This design was run with modified .lib files in place of the original ASAP7 PDK's. Gate delays, capacitances and power were changed (see the excerpt below), so these are not the results of the original ASAP7. The PDK's .lef, .gds and wire RC files are unchanged.

### config.mk
export PLATFORM = asap7
export DESIGN_NAME = digi_pattern_rx
export DESIGN_NICKNAME = d
export VERILOG_FILES = /design/src/rtl/digi_pattern_rx.sv
export SDC_FILE = /design/constraint.sdc
export NUM_CORES = 1
export LEC_CHECK = 0
export BC_NLDM_LIB_FILES = /design/modified/asap7sc7p5t_AO_RVT_FF_nldm_211120.lib /design/modified/asap7sc7p5t_INVBUF_RVT_FF_nldm_220122.lib /design/modified/asap7sc7p5t_OA_RVT_FF_nldm_211120.lib /design/modified/asap7sc7p5t_SIMPLE_RVT_FF_nldm_211120.lib /design/modified/asap7sc7p5t_SEQ_RVT_FF_nldm_220123.lib
export BUFFER_PORTS_ARGS = -buffer_cell BUFx2_ASAP7_75t_R
export CAP_MARGIN = 20
export CORE_MARGIN = 1.5
export CORE_UTILIZATION = 31
export CORNER = BC
export CTS_CLUSTER_DIAMETER = 10
export CTS_CLUSTER_SIZE = 40
export DETAILED_ROUTE_END_ITERATION = 7
export PLACE_DENSITY = 0.45
export SYNTH_ARGS = -nofsm -noshare
export SYNTH_HDL_FRONTEND = slang
export SYNTH_SLANG_ARGS = --single-unit
### constraint.sdc
# times in ps, capacitances in fF
create_clock -name clk -period 210 [get_ports clk]
set_input_delay 42 -clock clk [delete_from_list [all_inputs] [get_ports clk]]
set_output_delay 42 -clock clk [all_outputs]
set_load 0.5 [all_outputs]
### src/rtl/digi_pattern_rx.sv
// rtl/digi_pattern_rx.sv - sync-hunting serial pattern receiver with output FIFO
// Optional DIGI_RX_PARITY_EN: each data word is followed by one even-parity bit.
module digi_pattern_rx #(
  parameter int               WIDTH     = 8,
  parameter logic [WIDTH-1:0] SYNC      = WIDTH'(8'hA5),
  parameter int               FRAME_LEN = 4,
  parameter int               DEPTH     = 4
) (
  input  logic             clk,
  input  logic             rst,
  input  logic             en,
  input  logic             din,
  output logic [WIDTH-1:0] out_data,
  output logic             out_valid,
  input  logic             out_ready,
  output logic             locked,
  output logic             overflow,
  output logic             perr
);

`ifdef DIGI_RX_PARITY_EN
  localparam int BITS = WIDTH + 1;
`else
  localparam int BITS = WIDTH;
`endif
  localparam int BCW = $clog2(BITS + 1);
  localparam int WCW = $clog2(FRAME_LEN + 1);
  localparam int AW  = $clog2(DEPTH);
  localparam int CW  = AW + 1;

  typedef enum logic {HUNT, DATA} state_t;

  state_t           state_q;
  logic [WIDTH-1:0] sreg_q;
  logic [BCW-1:0]   bit_cnt_q;
  logic [WCW-1:0]   word_cnt_q;
  logic [WIDTH-1:0] mem_q [DEPTH];
  logic [AW-1:0]    wr_ptr_q;
  logic [AW-1:0]    rd_ptr_q;
  logic [CW-1:0]    count_q;
  logic             locked_q;
  logic             overflow_q;
  logic             perr_q;

  logic [WIDTH-1:0] sreg_d;
  logic [WIDTH-1:0] word_d;
  logic             word_ok;
  logic             last_bit;
  logic             last_word;
  logic             push;
  logic             pop;
  logic             full;
  logic             do_push;

  always_comb begin
    sreg_d    = {sreg_q[WIDTH-2:0], din};
    last_bit  = (state_q == DATA) && en && (bit_cnt_q == BCW'(BITS - 1));
    last_word = (word_cnt_q == WCW'(FRAME_LEN - 1));
`ifdef DIGI_RX_PARITY_EN
    // On the parity bit the completed word is still intact in sreg_q.
    word_d  = sreg_q;
    word_ok = ((^sreg_q) ^ din) == 1'b0;
`else
    word_d  = sreg_d;
    word_ok = 1'b1;
`endif
    push    = last_bit && word_ok;
    pop     = (count_q != '0) && out_ready;
    full    = (count_q == CW'(DEPTH));
    do_push = push && (!full || pop);
  end

  always_ff @(posedge clk) begin
    if (rst) begin
      state_q    <= HUNT;
      sreg_q     <= '0;
      bit_cnt_q  <= '0;
      word_cnt_q <= '0;
      wr_ptr_q   <= '0;
      rd_ptr_q   <= '0;
      count_q    <= '0;
      locked_q   <= 1'b0;
      overflow_q <= 1'b0;
      perr_q     <= 1'b0;
    end else begin
      perr_q <= 1'b0;
      if (pop) rd_ptr_q <= rd_ptr_q + AW'(1);
      if (do_push) begin
        mem_q[wr_ptr_q] <= word_d;
        wr_ptr_q        <= wr_ptr_q + AW'(1);
      end
      if (push && !do_push) overflow_q <= 1'b1;
      case ({do_push, pop})
        2'b10:   count_q <= count_q + CW'(1);
        2'b01:   count_q <= count_q - CW'(1);
        default: count_q <= count_q;
      endcase

      if (en) begin
        case (state_q)
          HUNT: begin
            sreg_q <= sreg_d;
            if (sreg_d == SYNC) begin
              state_q    <= DATA;
              bit_cnt_q  <= '0;
              word_cnt_q <= '0;
              locked_q   <= 1'b1;
            end
          end
          DATA: begin
            if (last_bit) begin
              bit_cnt_q <= '0;
              if (!word_ok) perr_q <= 1'b1;
              if (last_word) begin
                // Clearing sreg keeps trailing data bits from posing as a sync.
                state_q    <= HUNT;
                locked_q   <= 1'b0;
                sreg_q     <= '0;
                word_cnt_q <= '0;
              end else begin
                sreg_q     <= sreg_d;
                word_cnt_q <= word_cnt_q + WCW'(1);
              end
            end else begin
              sreg_q    <= sreg_d;
              bit_cnt_q <= bit_cnt_q + BCW'(1);
            end
          end
          default: state_q <= HUNT;
        endcase
      end
    end
  end

  assign out_valid = (count_q != '0);
  assign out_data  = out_valid ? mem_q[rd_ptr_q] : '0;
  assign locked    = locked_q;
  assign overflow  = overflow_q;

`ifdef DIGI_RX_PARITY_EN
  assign perr = perr_q;
`else
  logic unused_bits;
  assign unused_bits = sreg_q[WIDTH-1] ^ perr_q;
  assign perr        = 1'b0;
`endif

endmodule

### asap7_excerpts/config.mk
# From asap7/config.mk (excerpt)
# A value set with ?= is a default, which the design's own settings replace.
export DONT_USE_CELLS          = *x1p*_ASAP7* *xp*_ASAP7*
export DONT_USE_CELLS          += SDF* ICG*
export PLACE_DENSITY ?= 0.60
export MIN_ROUTING_LAYER       ?= M2
export MIN_CLK_ROUTING_LAYER   ?= M4
export MAX_ROUTING_LAYER       ?= M7
### asap7_excerpts/tech.lef
# From asap7/lef/asap7_tech_1x_201209.lef (excerpt)
LAYER M1
  TYPE ROUTING ;
  DIRECTION VERTICAL ;
  PITCH 0.036 ;
  WIDTH 0.018 ;
END M1
LAYER M2
  TYPE ROUTING ;
  DIRECTION HORIZONTAL ;
  WIDTH 0.018 ;
  PITCH 0.045 0.036 ;
END M2
LAYER M3
  TYPE ROUTING ;
  DIRECTION VERTICAL ;
  PITCH 0.036 ;
  WIDTH 0.018 ;
END M3
LAYER M4
  TYPE ROUTING ;
  DIRECTION HORIZONTAL ;
  PITCH 0.048 ;
  WIDTH 0.024 ;
END M4
LAYER M5
  TYPE ROUTING ;
  DIRECTION VERTICAL ;
  PITCH 0.048 ;
  WIDTH 0.024 ;
END M5
LAYER M6
  TYPE ROUTING ;
  DIRECTION HORIZONTAL ;
  PITCH 0.064 ;
  WIDTH 0.032 ;
END M6
LAYER M7
  TYPE ROUTING ;
  DIRECTION VERTICAL ;
  PITCH 0.064 ;
  WIDTH 0.032 ;
  TYPE ROUTING ;
  DIRECTION VERTICAL ;
END M7
# From asap7/lef/asap7sc7p5t_28_R_1x_220121a.lef (excerpt)
SITE asap7sc7p5t
  CLASS CORE ;
  SIZE 0.054 BY 0.270 ;
END asap7sc7p5t
### asap7_excerpts/setRC.tcl
# From asap7/setRC.tcl (excerpt)
# kohm/um and fF/um, for estimates until the routed wires are extracted.
set_layer_rc -layer M2 -resistance 4.62311E-02 -capacitance 1.84542E-01
set_layer_rc -layer M3 -resistance 3.63251E-02 -capacitance 1.53955E-01
set_layer_rc -layer M4 -resistance 2.03083E-02 -capacitance 1.89434E-01
set_layer_rc -layer M5 -resistance 1.93005E-02 -capacitance 1.71593E-01
set_layer_rc -layer M6 -resistance 1.18619E-02 -capacitance 1.76146E-01
set_layer_rc -layer M7 -resistance 1.25311E-02 -capacitance 1.47030E-01
set_wire_rc -signal -resistance 3.23151E-02 -capacitance 1.73323E-01
set_wire_rc -clock -resistance 5.13971E-02 -capacitance 1.44549E-01
### asap7_excerpts/modified/cells.lib
/* Modified .lib (not the original ASAP7 values) */
/* An excerpt, not the whole library; the values are the modified ones that the flow read. It holds,
   for a selection of cell families, the type with the most total area after synthesis. It also
   covers part of the worst setup path after synthesis. Delay tables are given for some arcs of that
   path, cut to the rows and columns near its slews and loads. Of an arc's conditions, only those
   that set its delay on the path are kept. Further tables are examples, with their first few index
   points only. Units and nominal conditions, the same in each file, are given once. Everything else
   is left out. */
/* /design/modified/asap7sc7p5t_AO_RVT_FF_nldm_211120.lib (modified) */
library (asap7sc7p5t_AO_RVT_FF_nldm_211120) {
  delay_model : table_lookup;
  capacitive_load_unit (1,ff);
  leakage_power_unit : "1pW";
  time_unit : "1ps";
  voltage_unit : "1V";
  nom_voltage : 0.77;
  lu_table_template (delay_template_7x7_x1) {
    variable_1 : input_net_transition;
    variable_2 : total_output_net_capacitance;
  }
  cell (AOI21x1_ASAP7_75t_R) {
    area : 0.11664;
    leakage_power () {
      value : 67.8658;
    }
    pin (Y) {
      direction : output;
      function : "(!A1 * !B) + (!A2 * !B)";
      max_capacitance : 23.04;
      timing () {
        related_pin : "A1";
        timing_sense : negative_unate;
        timing_type : combinational;
        cell_rise (delay_template_7x7_x1) {
          index_1 ("5, 10");
          index_2 ("0.36, 0.72, 1.44");
          values ( \
            "6.98272, 8.19511, 10.5051", \
            "8.08277, 9.43057, 11.7806" \
          );
        }
      }
    }
    pin (A1) {
      direction : input;
      capacitance : 0.991832;
    }
    pin (A2) {
      direction : input;
      capacitance : 0.871816;
    }
    pin (B) {
      direction : input;
      capacitance : 0.993296;
    }
  }
}
/* /design/modified/asap7sc7p5t_INVBUF_RVT_FF_nldm_220122.lib (modified) */
library (asap7sc7p5t_INVBUF_RVT_FF_nldm_211120) {
  lu_table_template (delay_template_7x7_x1) {
    variable_1 : input_net_transition;
    variable_2 : total_output_net_capacitance;
  }
  cell (BUFx2_ASAP7_75t_R) {
    area : 0.0729;
    leakage_power () {
      value : 82.6297;
    }
    pin (Y) {
      direction : output;
      function : "A";
      max_capacitance : 92.16;
    }
    pin (A) {
      direction : input;
      capacitance : 0.600124;
    }
  }
  cell (BUFx3_ASAP7_75t_R) {
    area : 0.08748;
    pin (Y) {
      direction : output;
      function : "A";
      max_capacitance : 92.16;
      timing () {
        related_pin : "A";
        timing_sense : positive_unate;
        timing_type : combinational;
        cell_fall (delay_template_7x7_x1) {
          index_1 ("10, 20, 40");
          index_2 ("5.76, 11.52");
          values ( \
            "17.386, 21.9936", \
            "20.3482, 24.9681", \
            "24.9875, 29.6983" \
          );
        }
      }
    }
    pin (A) {
      direction : input;
      capacitance : 0.721254;
    }
  }
  cell (INVx1_ASAP7_75t_R) {
    area : 0.04374;
    leakage_power () {
      value : 18.5912;
    }
    pin (Y) {
      direction : output;
      function : "!A";
      max_capacitance : 46.08;
      timing () {
        related_pin : "A";
        timing_sense : negative_unate;
        timing_type : combinational;
        cell_rise (delay_template_7x7_x1) {
          index_1 ("5, 10, 20");
          index_2 ("0.72, 1.44, 2.88");
          values ( \
            "4.11845, 5.68443, 8.75088", \
            "5.29046, 7.01793, 10.0706", \
            "6.94907, 9.24368, 12.8594" \
          );
        }
      }
    }
    pin (A) {
      direction : input;
      capacitance : 0.492276;
    }
  }
}
/* /design/modified/asap7sc7p5t_OA_RVT_FF_nldm_211120.lib (modified) */
library (asap7sc7p5t_OA_RVT_FF_nldm_211120) {
  lu_table_template (delay_template_7x7_x1) {
    variable_1 : input_net_transition;
    variable_2 : total_output_net_capacitance;
  }
  power_lut_template (power_template_7x7_x1) {
    variable_1 : input_transition_time;
    variable_2 : total_output_net_capacitance;
  }
  cell (OA21x2_ASAP7_75t_R) {
    area : 0.10206;
    leakage_power () {
      value : 68.6679;
    }
    pin (Y) {
      direction : output;
      function : "(A1 * B) + (A2 * B)";
      max_capacitance : 92.16;
      timing () {
        related_pin : "B";
        timing_sense : positive_unate;
        timing_type : combinational;
        when : "(A1 * !A2)";
        cell_rise (delay_template_7x7_x1) {
          index_1 ("10, 20, 40");
          index_2 ("1.44, 2.88, 5.76");
          values ( \
            "17.1387, 19.688, 24.067", \
            "18.9316, 21.4773, 25.8598", \
            "21.713, 24.3251, 28.7729" \
          );
        }
      }
      internal_power () {
        related_pin : "B";
        when : "(!A1 * A2)";
        rise_power (power_template_7x7_x1) {
          index_1 ("5, 10");
          index_2 ("1.44, 2.88, 5.76");
          values ( \
            "0.187935, 0.196632, 0.206324", \
            "0.182828, 0.190948, 0.201155" \
          );
        }
      }
    }
    pin (A1) {
      direction : input;
      capacitance : 0.507053;
    }
    pin (A2) {
      direction : input;
      capacitance : 0.531762;
    }
    pin (B) {
      direction : input;
      capacitance : 0.521783;
    }
  }
}
/* /design/modified/asap7sc7p5t_SIMPLE_RVT_FF_nldm_211120.lib (modified) */
library (asap7sc7p5t_SIMPLE_RVT_FF_nldm_250407) {
  lu_table_template (delay_template_7x7) {
    variable_1 : input_net_transition;
    variable_2 : total_output_net_capacitance;
  }
  power_lut_template (power_template_7x7) {
    variable_1 : input_transition_time;
    variable_2 : total_output_net_capacitance;
  }
  cell (AND2x2_ASAP7_75t_R) {
    area : 0.08748;
    cell_leakage_power : 76.7672;
    leakage_power () {
      value : 76.7672;
    }
    pin (Y) {
      direction : output;
      function : "(A * B)";
      max_capacitance : 92.16;
      timing () {
        related_pin : "A";
        timing_sense : positive_unate;
        timing_type : combinational;
        cell_rise (delay_template_7x7) {
          index_1 ("5, 10, 20");
          index_2 ("1.44, 2.88");
          values ( \
            "14.6598, 17.17", \
            "15.6383, 18.1461", \
            "17.3846, 19.9057" \
          );
        }
      }
    }
    pin (A) {
      direction : input;
      capacitance : 0.52594;
    }
    pin (B) {
      direction : input;
      capacitance : 0.53662;
    }
  }
  cell (NAND2x1_ASAP7_75t_R) {
    area : 0.08748;
    cell_leakage_power : 63.5298;
    leakage_power () {
      value : 63.5298;
    }
    pin (Y) {
      direction : output;
      function : "(!A) + (!B)";
      max_capacitance : 46.08;
      timing () {
        related_pin : "B";
        timing_sense : negative_unate;
        timing_type : combinational;
        cell_rise (delay_template_7x7) {
          index_1 ("10, 20");
          index_2 ("0.72, 1.44");
          values ( \
            "9.36464, 11.8997", \
            "12.0554, 15.408" \
          );
        }
      }
      internal_power () {
        related_pin : "B";
        rise_power (power_template_7x7) {
          index_1 ("5, 10, 20");
          index_2 ("0.72, 1.44, 2.88");
          values ( \
            "0.152805, 0.167066, 0.180113", \
            "0.139367, 0.15174, 0.16613", \
            "0.134617, 0.142018, 0.151948" \
          );
        }
      }
    }
    pin (A) {
      direction : input;
      capacitance : 0.949502;
    }
    pin (B) {
      direction : input;
      capacitance : 0.950884;
    }
  }
  cell (NOR2x1_ASAP7_75t_R) {
    area : 0.08748;
    cell_leakage_power : 33.4872;
    leakage_power () {
      value : 33.4872;
    }
    pin (Y) {
      direction : output;
      function : "(!A * !B)";
      max_capacitance : 46.08;
      timing () {
        related_pin : "A";
        timing_sense : negative_unate;
        timing_type : combinational;
        cell_rise (delay_template_7x7) {
          index_1 ("5, 10, 20");
          index_2 ("0.72, 1.44, 2.88");
          values ( \
            "6.58985, 8.42458, 12.0131", \
            "7.77353, 9.66682, 13.2732", \
            "9.29849, 11.5558, 15.5631" \
          );
        }
      }
    }
    pin (A) {
      direction : input;
      capacitance : 0.838869;
    }
    pin (B) {
      direction : input;
      capacitance : 0.850226;
    }
  }
  cell (OR4x1_ASAP7_75t_R) {
    area : 0.10206;
    cell_leakage_power : 38.9254;
    leakage_power () {
      value : 38.9254;
    }
    pin (Y) {
      direction : output;
      function : "(A) + (B) + (C) + (D)";
      max_capacitance : 46.08;
    }
    pin (A) {
      direction : input;
      capacitance : 0.610945;
    }
    pin (B) {
      direction : input;
      capacitance : 0.57069;
    }
    pin (C) {
      direction : input;
      capacitance : 0.569471;
    }
    pin (D) {
      direction : input;
      capacitance : 0.586312;
    }
  }
  cell (OR5x1_ASAP7_75t_R) {
    area : 0.11664;
    pin (Y) {
      direction : output;
      function : "(A) + (B) + (C) + (D) + (E)";
      max_capacitance : 46.08;
      timing () {
        related_pin : "E";
        timing_sense : positive_unate;
        timing_type : combinational;
        cell_fall (delay_template_7x7) {
          index_1 ("10, 20");
          index_2 ("0.72, 1.44, 2.88");
          values ( \
            "25.8751, 28.4089, 32.5389", \
            "27.0386, 29.5744, 33.6986" \
          );
        }
      }
    }
    pin (A) {
      direction : input;
      capacitance : 0.527626;
    }
    pin (B) {
      direction : input;
      capacitance : 0.485905;
    }
    pin (C) {
      direction : input;
      capacitance : 0.484041;
    }
    pin (D) {
      direction : input;
      capacitance : 0.484418;
    }
    pin (E) {
      direction : input;
      capacitance : 0.522334;
    }
  }
  cell (TIELOx1_ASAP7_75t_R) {
    area : 0.04374;
    cell_leakage_power : 1.30807;
    leakage_power () {
      value : 1.30807;
    }
    pin (L) {
      direction : output;
      function : "0";
    }
  }
  cell (XNOR2x2_ASAP7_75t_R) {
    area : 0.16038;
    cell_leakage_power : 165.171;
    leakage_power () {
      value : 165.171;
    }
    pin (Y) {
      direction : output;
      function : "(A * B) + (!A * !B)";
      max_capacitance : 92.16;
      timing () {
        related_pin : "A";
        timing_sense : non_unate;
        timing_type : combinational;
        cell_rise (delay_template_7x7) {
          index_1 ("5, 10, 20");
          index_2 ("1.44, 2.88");
          values ( \
            "21.5647, 23.9228", \
            "22.7663, 25.13", \
            "24.8694, 27.2301" \
          );
        }
      }
    }
    pin (A) {
      direction : input;
      capacitance : 0.941549;
    }
    pin (B) {
      direction : input;
      capacitance : 0.882476;
    }
  }
}
/* /design/modified/asap7sc7p5t_SEQ_RVT_FF_nldm_220123.lib (modified) */
library (asap7sc7p5t_SEQ_RVT_FF_nldm_220123) {
  lu_table_template (delay_template_7x7) {
    variable_1 : input_net_transition;
    variable_2 : total_output_net_capacitance;
  }
  power_lut_template (passive_power_template_7x1) {
    variable_1 : input_transition_time;
  }
  cell (DFFHQNx1_ASAP7_75t_R) {
    area : 0.2916;
    leakage_power () {
      value : 103.982;
    }
    pin (QN) {
      direction : output;
      function : "IQN";
      max_capacitance : 46.08;
      timing () {
        related_pin : "CLK";
        timing_sense : non_unate;
        timing_type : rising_edge;
        cell_fall (delay_template_7x7) {
          index_1 ("5, 10");
          index_2 ("2.88, 5.76, 11.52");
          values ( \
            "39.4872, 47.9042, 61.9429", \
            "40.9402, 49.3563, 63.3811" \
          );
        }
      }
    }
    pin (CLK) {
      direction : input;
      capacitance : 0.375847;
      internal_power () {
        when : "(!D * !QN)";
        fall_power (passive_power_template_7x1) {
          index_1 ("5, 10, 20");
          values ( \
            "0.525555, 0.521313, 0.517537" \
          );
        }
      }
    }
    pin (D) {
      direction : input;
      capacitance : 0.447372;
    }
    ff (IQN,IQNN) {
      clocked_on : "CLK";
      next_state : "!D";
    }
  }
}
Results with the modified .lib:
== Yosys cells after proc, flatten, opt, wreduce, memory -nomap -nowiden ==
Memories as Yosys holds them, arrays and structs flattened. A register that Yosys moved wholly into a read port is not among the register bits.
Index checks and enable logic that the tools add are counted.

* Bits in writable memories: 32
* Logic and storage cells: 64
* Memories kept: 1
* Bits of input ports: 5
* Register bits: 24
* Output and inout bits: 12

{| class="wikitable"
|+ Memories
! name !! depth !! width !! read ports !! clocked after Yosys merged registers in !! wr ports !! RTL line !! text
|-
| mem_q || 4 || 8 || 1 || 1 || 1 || 37 || <nowiki>logic [WIDTH-1:0] mem_q [DEPTH];</nowiki>
|}

* Add/sub/neg operators: 6
* Bitwise gates (word level): 1
* Reductions and logical operators: 13
* Muxes and demuxes: 25
* Eq/ne operators: 9

{| class="wikitable"
|+ Operators by type and width
! kind !! count
|-
| 2-to-1 mux 7 bit || 2
|-
| case mux 7 bit (2 select lines) || 1
|-
| case mux 3 bit (2 select lines) || 2
|-
| 2-to-1 mux 1 bit || 9
|-
| 2-to-1 mux 3 bit || 3
|-
| == test 8 bit, second input constant || 1
|-
| 2-to-1 mux 4 bit || 2
|-
| 2-to-1 mux 8 bit || 1
|-
| case mux 4 bit (2 select lines) || 1
|-
| adder 3 x 1 -> 3 bit, second input constant || 2
|-
| logical AND 1 bit || 5
|-
| adder 2 x 1 -> 2 bit, second input constant || 2
|-
| adder 4 x 1 -> 4 bit, second input constant || 1
|-
| == test 4 x 3 -> 1 bit, second input constant || 1
|-
| 2-to-1 mux 2 bit || 2
|-
| != test 2 x 1 -> 1 bit, second input constant || 2
|-
| case mux 1 bit (2 select lines) || 2
|-
| AND reduction 4 bit || 1
|-
| == test 3 x 2 -> 1 bit, second input constant || 1
|-
| == test 3 bit, second input constant || 1
|-
| AND reduction 3 bit || 1
|-
| nonzero test 3 bit || 1
|-
| subtractor 3 x 1 -> 3 bit, second input constant || 1
|-
| == test 2 x 1 -> 1 bit, second input constant || 1
|-
| 7 further kinds || 8
|}

== Longest topological paths before layout ==
* Depth after elaboration: 7
* Depth in mapped cells: 7
* Gate-level depth less buffers: 5

== Worst setup path after synthesis ==
Ideal clock, no wire load.

* Path type: register to register
* From: register bit_cnt_q[0]
* To: memory mem_q[1][2]
* Setup slack: 26.2 ps
* Cell stages (with the launch flop): 7
* Buffers on the path: 1
* Clock period less this slack: 183.8 ps
* Required time: 195.8 ps
* Setup time: 14.2 ps
* Data arrival time: 169.6 ps
* Cell sequence: DFFHQNx1 OR3x1 OR4x1 OR5x1 BUFx3 NAND2x1 OA21x2

* Word-level cells in the longest chain between the ends: 6

{| class="wikitable"
|+ RTL lines
! item !! RTL line !! text
|-
| start: declaration || 35 || <nowiki>logic [BCW-1:0] bit_cnt_q;</nowiki>
|-
| start signal: assignment || 126 || <nowiki>bit_cnt_q <= bit_cnt_q + BCW'(1);</nowiki>
|-
| == test 4 x 3 -> 1 bit || 57 || <nowiki>last_bit = (state_q == DATA) && en && (bit_cnt_q == BCW'(BITS - 1));</nowiki>
|-
| logical AND 1 bit || 57 ||
|-
| logical AND 1 bit || 70 || <nowiki>do_push = push && (!full || pop);</nowiki>
|-
| 2-to-1 mux 1 bit || 88 || <nowiki>if (do_push) begin</nowiki>
|-
| 2-to-1 mux 1 bit || 74 || <nowiki>if (rst) begin</nowiki>
|-
| 2-to-1 mux 1 bit (implied by the code) || 89 || <nowiki>mem_q[wr_ptr_q] <= word_d;</nowiki>
|-
| end: declaration || 37 ||
|}

No other way between the ends.

== Use of the excerpt's cells after synthesis ==
{| class="wikitable"
|+ Cells by type
! cell type !! count !! total area (um^2)
|-
| DFFHQNx1 || 58 || 16.913
|-
| NAND2x1 || 47 || 4.112
|-
| OA21x2 || 30 || 3.062
|-
| INVx1 || 39 || 1.706
|-
| AND2x2 || 18 || 1.575
|-
| AOI21x1 || 10 || 1.166
|-
| BUFx2 || 16 || 1.166
|-
| NOR2x1 || 11 || 0.962
|-
| OR4x1 || 6 || 0.612
|-
| XNOR2x2 || 3 || 0.481
|-
| BUFx3 || 5 || 0.437
|-
| OR5x1 || 1 || 0.117
|-
| TIELOx1 || 1 || 0.044
|-
| other types (21) || 70 || 8.821
|-
| all cells || 315 || 41.174
|}

== Cell delays on the worst setup path before layout ==
Ideal clock, no wire load.

* Path type: register to register
* Launch clock arrival: 0.0 ps

{| class="wikitable"
|+ Arc by arc
! cell type !! arc !! edge in and out !! input transition (ps) !! output load (fF) !! arc delay (ps) !! arrival at the output (ps)
|-
| DFFHQNx1 || CLK->QN || rise->fall || 0.0 || 5.70 || 46.3 || 46.3
|-
| OR3x1 || A->Y || fall->fall || 36.1 || 0.59 || 20.1 || 66.4
|-
| OR4x1 || D->Y || fall->fall || 6.8 || 3.08 || 27.1 || 93.5
|-
| OR5x1 || E->Y || fall->fall || 17.5 || 1.79 || 30.3 || 123.8
|-
| BUFx3 || A->Y || fall->fall || 13.7 || 7.41 || 19.8 || 143.7
|-
| NAND2x1 || B->Y || fall->rise || 14.9 || 0.52 || 9.9 || 153.5
|-
| OA21x2 || B->Y || rise->rise || 13.6 || 0.45 || 16.0 || 169.6
|}

* Data arrival time: 169.6 ps
* Required time: 195.8 ps
* Setup slack: 26.2 ps

Results with the modified .lib:
==> flow_summary_export.csv <==
group,metric,value,unit
routing,drtPass1Iterations,3,
timing,slew_violations,0,
logic_synthesis,yosysWarnings,1,
pwr,ir_worst_vdd,3.07,mV
routing,ant_nets,0,
floorplanning,die-area,211,um^2
clock_tree,htreeDepth,3,
setup_path,worstPathArrival,174,ps
timing,setup_slack,-6.11,ps
worst_hold_path,hold_path_class,"in -> reg",
logic_synthesis,synth.avg_cell_area,0.131,um^2
routing,drc_errors,0,
floorplanning,die_h,14.5,um
placement,place_congestion,0.487,
job,drv_cap,0,
timing,period_minus_slack,216,ps
logic_synthesis,synth_flop_cell,"DFFHQNx1",
clock_tree,clock_latency,43,ps
floorplanning,core-area,130,um^2
timing,fin_setup_tns,-43.2,ps
floorplanning,io_pins,17,
global_route,grt_max_degree,33,
routing,wl_per_cell,1.84,um
placement,hpwl,537,um
logic_synthesis,synth.distinct_cells,34,
global_route,gr-total-overflow,0,
timing,finalCritPeriodShare,1.03,
timing,clock_skew,1.72,ps
clock_tree,cts_tree,"done",
finish,diodes,0,
timing,fmax,4630,MHz
clock_tree,root_buffer,"BUFx4",
clock_tree,clk_pin_slew_worst_paths,13,ps
clock_tree,clockBufferDepth,2,
timing,rsz0062_at_grt,"true",
global_route,grt_pass1_vias,2441,
clock_tree,postCtsHoldBufs,0,
finish,layout_commonest_cell,"DFFHQNx1",
setup_path,endpoint_kind,"output pin",
finish,fillCellCount,613,
logic_synthesis,seq_area_frac_synth,0.411,
setup_path,critPathCapture,"out_data[3]",
floorplanning,core.rowCount,42,
logic_synthesis,syn_nets,320,
pwr,power_density,12600,nW/um^2
status,outcome,"finished, violations left",
floorplanning,start_util,0.316,
setup_path,reg2reg_slack,16,ps
logic_synthesis,netlist_area,41.2,um^2
finish,area_delta_synth_final,12.8,%
setup_path,crit_fanout,8,
clock_tree,cts_made_buffers,9,
placement,port_buffers,15,
finish,fin_nets,341,
setup_path,worst-setup-path-type,"reg -> out",
routing,first_iter_violations,53,
timing,hold_viol_final,0,
pwr,fin_total_pwr,0.586,mW
logic_synthesis,synth_cells,315,
routing,drt-total-wl,781,um
timing,slew_headroom,0.809,
logic_synthesis,async_reset_ff_frac,0,
timing,setup_viol_count_final,8,
timing,tightestPinTransition,61.0,ps
setup_path,r2r_end,"mem_q[0][5]",
logic_synthesis,ys_ff_latch,58,
setup_path,r2r_cells,6,
floorplanning,die_w,14.5,um
setup_path,critPathLaunchType,"flip-flop",
global_route,grt_pass1_wl,1.22,mm
global_route,grt.total_usage,0.0464,
finish,drive_above_1_share,0.399,
setup_path,reg2reg_from,"bit_cnt_q[0]",
routing,vias,2611,
clock_tree,cts.sinks,58,
status,violations,"setup timing",
setup_path,cp.required,168,ps
routing,viasPerCell,6.14,
finish,layout_common_cells,"DFFHQNx1 (56), NAND2x1 (47), INVx1 (42), OA21x2 (30), OA211x2 (25)",
pwr,p_leak,24.8,nW
==> cells in the mapped netlist (all sizes together), types with 3 or more instances <==
master | instances | area [um^2]
DFFHQN | 58 | 16.9
NAND2 | 48 | 4.26
INV | 39 | 1.71
OA21 | 30 | 3.06
OA211 | 25 | 2.92
BUF | 22 | 1.75
AND2 | 18 | 1.57
NOR2 | 11 | 0.962
AOI21 | 10 | 1.17
AND3 | 8 | 0.700
AO21 | 8 | 0.729
OR4 | 7 | 0.729
AND5 | 6 | 1.40
OR3 | 4 | 0.350
AND4 | 3 | 0.321
AOI211 | 3 | 0.525
XNOR2 | 3 | 0.481
==> sequential cells by signal (all words and copies together), names as in the netlist, named ones only <==
name        count
mem_q          32
overflow        1
bit_cnt_q       4
state_q         1
word_cnt_q      3
count_q         3
sreg_q          7
wr_ptr_q        2
locked          1
rd_ptr_q        2
==> worst min-delay path by stage <==
stage	startpoint	to	slack, ps	cells past startpoint
final	din	mem_q[1][0]	22	2
after global routing	din	mem_q[1][0]	20	2
after CTS	din	mem_q[1][0]	21	2
after detailed placement	mem_q[3][0]	mem_q[3][0]	32	1
after global placement	mem_q[3][0]	mem_q[3][0]	32	1
after floorplan	mem_q[3][0]	mem_q[3][0]	31	1
==> report_power, final <==
| part | total, mW | switching (mW) | leakage, nW | internal [mW] |
|---|---|---|---|---|
| sequential | 0.309 | 0.00546 | 6.22 | 0.303 |
| clock | 0.251 | 0.127 | 1.02 | 0.124 |
| combinational | 0.0266 | 0.0161 | 17.5 | 0.0105 |
==> final cells by class <==
type	count	area [um^2]	share of cell area
Multi-Input combinational cell	195	20.9	0.450
Sequential cell	58	16.9	0.365
Timing Repair Buffer	32	2.90	0.0625
Tap cell	84	2.45	0.0527
Inverter	39	1.71	0.0367
Clock buffer	13	1.39	0.0298
Clock inverter	3	0.131	0.00282
Tie cell	1	0.0437	0.000942
==> timing repair <==
item | CTS | global route
setup buffers | 1 | 0
setup endpoints to repair | 8 | 8
gates resized for setup | 3 | 6
cloned | 1 | 2
pin swaps | 0 | 1
==> logic make-up after synthesis <==
family / after synthesis / share of synthesized area
simple gates: 110 / 0.270
buf+inv: 61 / 0.0839
xor+xnor: 4 / 0.0156
other cells: 1 / 0.00106
compound gates: 81 / 0.219
flops: 58 / 0.411
==> critical path, cell delays in order, from the launching register on <==
cell and delay, ps:
DFFHQNx2 49, BUFx6f 19, NAND2x1 8, OA211x2 25
OA21x2 17, BUFx2 12
==> per-layer routing <==
layer / routed length, um / vias up / global-route usage
M4: 36 / 19 / 0.0230
M2: 353 / 1439 / 0.104
M7: 0 / - / 0
M1: - / 1096 / -
M3: 372 / 57 / 0.0861
M6: 0 / 0 / 0
M5: 18 / 0 / 0.0140
==> metrics by stage <==
step	hold slack (ps)	util	setup WS, ps	cell area (um^2)	std cells
floorplan	30.6	-	26.2	41.2	315
finish	21.9	0.356	-6.11	46.5	425
global placement	31.7	0.339	14.0	44.2	405
CTS	20.5	0.353	-6.08	46.1	423
detailed placement	31.8	0.339	12.9	44.2	405
global route	19.9	0.356	-13.6	46.5	425
(Power assumes the default switching activity.)
